$ cat config.mk
export PLATFORM = ihp-sg13g2
export DESIGN_NAME = zmips_id_ex
export DESIGN_NICKNAME = d
export VERILOG_FILES = /design/src/rtl/zmips_pkg.sv /design/src/rtl/zmips_fwd_sel.sv /design/src/rtl/zmips_id_ex.sv
export SDC_FILE = /design/constraint.sdc
export NUM_CORES = 1
export LEC_CHECK = 0
export BUFFER_PORTS_ARGS = -buffer_cell sg13g2_buf_2
export CAP_MARGIN = 20
export CORE_UTILIZATION = 49
export DETAILED_ROUTE_END_ITERATION = 12
export HOLD_SLACK_MARGIN = 0.06
export PLACE_DENSITY = 0.82
export SYNTH_ARGS = -nofsm -noshare
export SYNTH_HDL_FRONTEND = slang
export SYNTH_SLANG_ARGS = --single-unit
export TNS_END_PERCENT = 30
$ cat constraint.sdc
create_clock -name clk -period 1.7 [get_ports clk]
set_input_delay 0.34 -clock clk [delete_from_list [all_inputs] [get_ports clk]]
set_output_delay 0.34 -clock clk [all_outputs]
set_load 0.005 [all_outputs]
$ cat src/rtl/zmips_pkg.sv
// Shared zMIPS definitions: ALU op codes, register index width and the bubble
// field values loaded into pipeline registers on stalls, flushes and reset.
package zmips_pkg;

  localparam int REG_W  = 5;
  localparam int DATA_W = 32;

  localparam logic [3:0] ALU_ADD = 4'h0;
  localparam logic [3:0] ALU_SUB = 4'h1;
  localparam logic [3:0] ALU_AND = 4'h2;
  localparam logic [3:0] ALU_OR  = 4'h4;
  localparam logic [3:0] ALU_EOR = 4'h6;
  localparam logic [3:0] ALU_NOP = 4'h8;
  localparam logic [3:0] ALU_SLL = 4'hA;
  localparam logic [3:0] ALU_SRA = 4'hC;
  localparam logic [3:0] ALU_SRL = 4'hE;

  // A bubble is architecturally invisible: no write, no load, op/rd/data zero.
  localparam logic       BUBBLE_VALID   = 1'b0;
  localparam logic       BUBBLE_WR_EN   = 1'b0;
  localparam logic       BUBBLE_IS_LOAD = 1'b0;
  localparam logic [3:0] BUBBLE_ALU_OP  = ALU_ADD;

endpackage

$ cat src/rtl/zmips_fwd_sel.sv
// Three-way operand forward select: MEM result, else WB result, else the
// registered operand. Register 0 is never forwarded.
module zmips_fwd_sel #(
  parameter int RW = 5,
  parameter int DW = 32
) (
  input  logic [RW-1:0] idx,
  input  logic [DW-1:0] reg_data,
  input  logic          mem_en,
  input  logic [RW-1:0] mem_rd,
  input  logic [DW-1:0] mem_data,
  input  logic          wb_en,
  input  logic [RW-1:0] wb_rd,
  input  logic [DW-1:0] wb_data,
  output logic [DW-1:0] data
);

  always_comb begin
    // NOTE: default assignment first so every path drives data (no latch).
    data = reg_data;
    if (idx != '0) begin
      if (mem_en && (mem_rd == idx))     data = mem_data;
      else if (wb_en && (wb_rd == idx))  data = wb_data;
    end
  end

endmodule

$ cat src/rtl/zmips_id_ex.sv
// zMIPS ID/EX pipeline register with operand forwarding and hazard stalls.
// Build option: define ZMIPS_FWD_EN to include the MEM/WB forwarding muxes.
module zmips_id_ex
  import zmips_pkg::*;
#(
  parameter int RW = REG_W,
  parameter int DW = DATA_W
) (
  input  logic          clk,
  input  logic          rst_n,
  input  logic          id_valid,
  input  logic [RW-1:0] id_rs,
  input  logic [RW-1:0] id_rt,
  input  logic [DW-1:0] id_rs_data,
  input  logic [DW-1:0] id_rt_data,
  input  logic [DW-1:0] id_imm,
  input  logic          id_use_imm,
  input  logic [3:0]    id_alu_op,
  input  logic [4:0]    id_shamt,
  input  logic          id_shamt_var,
  input  logic          id_cin,
  input  logic [RW-1:0] id_rd,
  input  logic          id_wr_en,
  input  logic          id_is_load,
  input  logic          flush,
  input  logic          ex_stall,
  input  logic [RW-1:0] mem_rd,
  input  logic [RW-1:0] wb_rd,
  input  logic          mem_wr_en,
  input  logic          wb_wr_en,
  input  logic [DW-1:0] mem_data,
  input  logic [DW-1:0] wb_data,
  output logic [DW-1:0] alu_a,
  output logic [DW-1:0] alu_b,
  output logic [3:0]    alu_op,
  output logic [4:0]    alu_shamt,
  output logic          alu_cin,
  output logic          ex_valid,
  output logic [RW-1:0] ex_rd,
  output logic          ex_wr_en,
  output logic          ex_is_load,
  output logic [DW-1:0] ex_store_data,
  output logic          id_stall
);

  typedef struct packed {
    logic          valid;
    logic [RW-1:0] rs;
    logic [RW-1:0] rt;
    logic [DW-1:0] rs_data;
    logic [DW-1:0] rt_data;
    logic [DW-1:0] imm;
    logic          use_imm;
    logic [3:0]    alu_op;
    logic [4:0]    shamt;
    logic          shamt_var;
    logic          cin;
    logic [RW-1:0] rd;
    logic          wr_en;
    logic          is_load;
  } idex_t;

  localparam idex_t BUBBLE = '{valid: BUBBLE_VALID, wr_en: BUBBLE_WR_EN,
                               is_load: BUBBLE_IS_LOAD, alu_op: BUBBLE_ALU_OP,
                               default: '0};

  idex_t         r;
  idex_t         id_in;
  logic          hazard;
  logic          fwd_mem_en;
  logic          fwd_wb_en;
  logic [DW-1:0] rs_fwd;
  logic [DW-1:0] rt_fwd;

  function automatic logic hit(input logic en, input logic [RW-1:0] rd,
                               input logic [RW-1:0] idx);
    return en && (rd != '0) && (rd == idx);
  endfunction

  assign id_in = '{valid: id_valid, rs: id_rs, rt: id_rt, rs_data: id_rs_data,
                   rt_data: id_rt_data, imm: id_imm, use_imm: id_use_imm,
                   alu_op: id_alu_op, shamt: id_shamt, shamt_var: id_shamt_var,
                   cin: id_cin, rd: id_rd, wr_en: id_wr_en, is_load: id_is_load};

`ifdef ZMIPS_FWD_EN
  // Only a load in EX cannot be bypassed: its data appears one stage later.
  assign hazard     = hit(ex_is_load, r.rd, id_rs) | hit(ex_is_load, r.rd, id_rt);
  assign fwd_mem_en = mem_wr_en;
  assign fwd_wb_en  = wb_wr_en;
`else
  // Without bypass, wait until every in-flight producer has retired from WB.
  assign hazard     = hit(ex_wr_en,  r.rd,   id_rs) | hit(ex_wr_en,  r.rd,   id_rt) |
                      hit(mem_wr_en, mem_rd, id_rs) | hit(mem_wr_en, mem_rd, id_rt) |
                      hit(wb_wr_en,  wb_rd,  id_rs) | hit(wb_wr_en,  wb_rd,  id_rt);
  assign fwd_mem_en = 1'b0;
  assign fwd_wb_en  = 1'b0;
`endif

  assign id_stall = ex_stall | (id_valid & hazard);

  // NOTE: async reset in the sensitivity list; all state updates use <=.
  always_ff @(posedge clk or negedge rst_n) begin
    if (!rst_n)                    r <= BUBBLE;
    else if (flush)                r <= BUBBLE;
    else if (ex_stall)             r <= r;
    else if (id_valid && hazard)   r <= BUBBLE;
    else                           r <= id_in;
  end

  zmips_fwd_sel #(.RW(RW), .DW(DW)) u_fwd_rs (
    .idx(r.rs), .reg_data(r.rs_data),
    .mem_en(fwd_mem_en), .mem_rd(mem_rd), .mem_data(mem_data),
    .wb_en(fwd_wb_en), .wb_rd(wb_rd), .wb_data(wb_data),
    .data(rs_fwd)
  );

  zmips_fwd_sel #(.RW(RW), .DW(DW)) u_fwd_rt (
    .idx(r.rt), .reg_data(r.rt_data),
    .mem_en(fwd_mem_en), .mem_rd(mem_rd), .mem_data(mem_data),
    .wb_en(fwd_wb_en), .wb_rd(wb_rd), .wb_data(wb_data),
    .data(rt_fwd)
  );

  assign alu_a         = rs_fwd;
  assign alu_b         = r.use_imm ? r.imm : rt_fwd;
  assign ex_store_data = rt_fwd;
  assign alu_shamt     = r.shamt_var ? rs_fwd[4:0] : r.shamt;
  assign alu_op        = r.alu_op;
  assign alu_cin       = r.cin;
  assign ex_valid      = r.valid;
  assign ex_rd         = r.rd;
  assign ex_wr_en      = r.valid & r.wr_en;
  assign ex_is_load    = r.valid & r.is_load;

endmodule

# Yosys cells after proc, flatten, opt, wreduce, memory -nomap -nowiden
# Cells that the tools add are included.
# W data, S select, Z words.
dict set report totals {
  ff_bits 116
  in_bits 206
  output_inout_bits 115
  word_cells 46
}
dict set report op_classes {
  eq_ne 7
  n_mux 5
  n_bitwise 9
  n_reduce_logical 13
}
# operator count
set ops {}
lappend ops {{$mux W126} 3}
lappend ops {{$mux W32} 1}
lappend ops {{$eq A5 B5 Y1} 6}
lappend ops {{$reduce_bool A5 Y1} 3}
lappend ops {{$logic_and A1 B1 Y1} 10}
lappend ops {{$or A1 B1 Y1} 6}
lappend ops {{$mux W5} 1}
lappend ops {{$and A1 B1 Y1} 3}
lappend ops {{$ne A2 B2 Y1 const B} 1}

# Logic depth before layout (Yosys ltp)
dict set report depth {
  word_depth 12
  ltp_mapped 9
  depth_no_buf 6
}

# By module
# A second synthesis with hierarchy kept.
dict set report unflattened {
  hier_cells 858
  area_unflattened_um2 15257.9
}
# module instances cells_per_inst area_each_um2 seq_area_each_um2
set modules_own_cells {}
lappend modules_own_cells {zmips_id_ex 1 680 12075.6 6172.6}
lappend modules_own_cells {zmips_fwd_sel 2 89 1591.2 0.0}

# Worst setup path before layout
# No wires, ideal clock.
dict set report synth_path {
  path_type {input-to-output}
  from {in mem_rd[3]}
  to {out id_stall}
  arrival_ns 1.109
  slack_ns 0.251
  path_stages 7
  path_buffers 2
  cell_sequence {or4_1 -> o21ai_1 -> a21oi_1 -> or3_1 -> buf_8 -> buf_8 -> a21o_1}
}
dict set report synth_via {
  elab_chain_len 9
  elab_cells_between_ends 12
  cone_classes {eq/ne: 2; bitwise: 6; reduce/logical: 4}
}
# element line_no
set synth_rtl {}
lappend synth_rtl {{from (decl)} zmips_id_ex.sv:27} ;# input logic [RW-1:0] mem_rd,
lappend synth_rtl {{$reduce_bool A5 Y1} zmips_id_ex.sv:77} ;# return en && (rd != '0) && (rd == idx);
lappend synth_rtl {{$logic_and A1 B1 Y1 (2 in a row)} zmips_id_ex.sv:77}
lappend synth_rtl {{$or A1 B1 Y1} zmips_id_ex.sv:92} ;# assign hazard = hit(ex_wr_en, r.rd, id_rs) | hit(ex_wr_en, r.rd, id_rt) |
lappend synth_rtl {{$or A1 B1 Y1 * (2 in a row)} zmips_id_ex.sv:93} ;# hit(mem_wr_en, mem_rd, id_rs) | hit(mem_wr_en, mem_rd, id_rt) |
lappend synth_rtl {{$or A1 B1 Y1 *} zmips_id_ex.sv:94} ;# hit(wb_wr_en, wb_rd, id_rs) | hit(wb_wr_en, wb_rd, id_rt);
lappend synth_rtl {{$and A1 B1 Y1 *} zmips_id_ex.sv:99} ;# assign id_stall = ex_stall | (id_valid & hazard);
lappend synth_rtl {{$or A1 B1 Y1 *} zmips_id_ex.sv:99}
lappend synth_rtl {{to (decl)} zmips_id_ex.sv:43} ;# output logic id_stall
# Every way passes the cells marked *; elsewhere a longest branch is shown, timed or not.

# Worst setup path in the final report
dict set report layout_path {
  from {reg r, in the netlist ex_rd[0]}
  to {out id_stall}
}
dict set report layout_via {
  elab_chain_len 10
  elab_cells_between_ends 13
  cone_classes {eq/ne: 2; bitwise: 7; reduce/logical: 4}
}
# element line_no
set layout_rtl {}
lappend layout_rtl {{from (decl)} zmips_id_ex.sv:67} ;# idex_t r;
lappend layout_rtl {{from (signal assigned)} zmips_id_ex.sv:105} ;# else if (ex_stall) r <= r;
lappend layout_rtl {{from (signal assigned)} zmips_id_ex.sv:107} ;# else r <= id_in;
lappend layout_rtl {{$reduce_bool A5 Y1} zmips_id_ex.sv:77}
lappend layout_rtl {{$logic_and A1 B1 Y1 (2 in a row)} zmips_id_ex.sv:77}
lappend layout_rtl {{$or A1 B1 Y1 * (2 in a row)} zmips_id_ex.sv:92}
lappend layout_rtl {{$or A1 B1 Y1 * (2 in a row)} zmips_id_ex.sv:93}
lappend layout_rtl {{$or A1 B1 Y1 *} zmips_id_ex.sv:94}
lappend layout_rtl {{$and A1 B1 Y1 *} zmips_id_ex.sv:99}
lappend layout_rtl {{$or A1 B1 Y1 *} zmips_id_ex.sv:99}
# Marks and branches as above.

==> out/qor.yml <==
sta:
  fmax_mhz: 612
  finalCritPeriodShare: 0.962
  worst_pin_slew_ns: 0.336
  relSlewSlack: 0.866
  holdWs_ns: 0.150
  slew_violations: 0
  layout_min_cycle_time_ns: 1.64
  fin_worst_skew_ns: 0.00560
  hold_viol_final: 0
  drv_fanout: 1
  setup_viol: 0
place:
  gp_congestion: 0.559
  portBuffers: 256
  dp_hpwl_mm: 23.4
cts:
  cts_tree: "done"
  root_buffer: "buf_8"
  cts.path.max_buffers: 3
  cts_sinks: 116
  worstSkewPairLatency_ns: 0.37
  clkTransAtPathRegs_ns: 0.02
  cts_hold_buf: 0
  htree_num_levels: 5
  cts_buffers: 49
worst_hold_path:
  min_to: "r[44]"
  whs_path_depth: 3
  min_from: "id_imm[25]"
  min_path_type: "in2reg"
synth:
  post-synth-top-count-cell: "o21ai_1"
  syn_nets: 895
  synth_area_per_cell_sq_um: 16.4
  synth_area_sq_um: 11300
  ys_top_cells_by_area: "dfrbpq_1 (50%), a22oi_1 (11%), o21ai_1 (9.6%), nand2_1 (7.5%), buf_1 (7.3%)"
  synth_top_area_cell: "dfrbpq_1"
  ys_seq_elements: 116
  synthCells: 689
  synth_top_cells_by_count: "o21ai_1 (119), nand2_1 (117), dfrbpq_1 (116)"
  ys_types: 20
  synthFlopType: "dfrbpq_1"
  yosysSeqAreaShare: 0.503
  synth_top_area_frac: 0.503
  ys_warn_count: 1
pwr:
  peakVddDrop_uv: 18400
  cellLeakagePower_nw: 564
  power_mw: 8.88
  p_per_area_nw_per_um2: 582
finish:
  final_nets: 1201
  drive_gt1_frac: 0.340
  insertedDiodeCount: 0
  syn2layout_area_growth_pct: 35.1
  fin_util: 0.685
  nFillCells: 1053
global_route:
  grt_pass1_wl_mm: 44.0
  antenna_found_initial: 0
  grt_pass1_vias: 6142
  grt.total_usage: 0.112
  globalRouteOverflowTotal: 0
  grt_max_degree: 17
drt:
  drt_pre_antenna_iters: 4
  drt_wl_total_mm: 30.1
  vias_per_cell: 6.23
  routedWlPerCell_um: 29.9
  route.detailed.drc: 0
  drt_iter0_drc: 414
  antenna_left: 0
  vias: 6261
run:
  drv_cap: 0
floorplanning:
  die_h_um: 187
  ios: 321
  rows: 39
  well_tap_count: 0
  core_area_sq_um: 22300
  die_w_um: 187
  initial_core_util: 0.507
  die-area_sq_um: 34900
outcome:
  violations: "fanout limit"
  status: "finished with violations"
critical_path:
  path_cells: "or4_1 -> o21ai_1 -> a21oi_1 -> or3_1 -> a21o_1 -> buf_2"
  crit_path_end_kind: "output port"
  r2r-end: "r[64]"
  worstSetupPathType: "reg2out"
  ff2ff_path_depth: 9
  arrival_ns: 1.30
  cp_data_required_time_ns: 1.36
  slowest_stage: "or4_1"
  max_stage_delay_ns: 0.21
  cp_max_fo: 5
  r2r_slack_ns: 0.24
  startpoint_type: "flop"
  r2r-start: "ex_rd[0]"
## sequential cells by signal (all words and copies together), names as in the netlist
| register | cells |
|---|---|
| alu_cin | 1 |
| alu_op | 4 |
| r | 105 |
| ex_valid | 1 |
| ex_rd | 5 |
## power breakdown
group,switching (mW),internal [mW]
Sequential,0.112,3.98
Clock,1.08,2.80
Combinational,0.441,0.455
Total,1.64,7.24
## worst max-delay path, delay by kind of cell, from the launching register on
kind	cells	cell delay, ns
simple gates	2	0.39
buf+inv	1	0.08
flops	1	0.20
compound gates	3	0.26
## layout by cell type, fill, tap and decap left out
master	synthesis	layout
a21o_1	1	1
a21oi_1	3	3
a22oi_1	115	115
and2_1	2	2
buf_1	113	98
buf_16	0	16
buf_2	6	274
buf_4	6	5
buf_8	5	41
dfrbpq_1	116	111
dfrbpq_2	0	5
inv_1	0	12
mux2_1	37	37
nand2_1	117	117
nand3_1	6	6
nor2_1	1	1
nor2b_1	1	1
nor3_1	7	6
nor3_2	0	1
o21ai_1	119	119
or3_1	1	1
or4_1	3	3
xnor2_1	12	12
xor2_1	18	18
## layout make-up
cell class                 count  area, sq um  share of cell area
clock inverter                12         65.3             0.00428
timing repair buffer         385         3460               0.227
sequential                   116         5690               0.373
multi-input combinational    443         4540               0.298
clock buffer                  49         1500              0.0986
## stage by stage
step / instance area (sq um) / worst slack, ns / std cells / setup TNS [ns]
after floorplan: 11300 / 0.251 / 689 / 0
after global placement: 13600 / 0.0948 / 935 / 0
after detailed placement: 13600 / 0.0248 / 936 / 0
after CTS: 15200 / 0.00417 / 997 / 0
after global routing: 15300 / -0.00567 / 1005 / -0.00567
final: 15300 / 0.0649 / 1005 / 0
## worst max-delay path by stage
stage	endpoint	start	slack, ns	cells after the start
6_report	id_stall	ex_rd[0]	0.06	6
3_3_place_gp	r[59]	id_rs[4]	0.09	10
5_1_grt	id_stall	ex_rd[0]	-0.006	6
2_1_floorplan	id_stall	mem_rd[3]	0.25	7
3_5_place_dp	r[64]	id_rs[4]	0.02	10
4_1_cts	id_stall	ex_rd[0]	0.004	7
## cell families (layout without fill, tap and decap cells)
kind of cell	after synthesis	count (layout)	synth area share
compound gates	238	238	0.210
xor+xnor	30	30	0.0386
buf+inv	130	446	0.0956
flops	116	116	0.503
mux	37	37	0.0594
simple gates	138	138	0.0937
## layer usage
metal,global-route usage,up-vias,wire (um)
Metal1,-,3109,-
Metal2,0.295,2944,16400
Metal3,0.166,208,12600
Metal4,0,0,1070
Metal5,0,-,0
## timing repair
action | 4_1_cts | 5_1_grt
pin swaps | 0 | 3
setup buffers | 0 | 8
endpoints found under the setup margin | 1 | 1
gates resized for setup | 1 | 5
No activity file was read; power rests on OpenSTA's default activity.
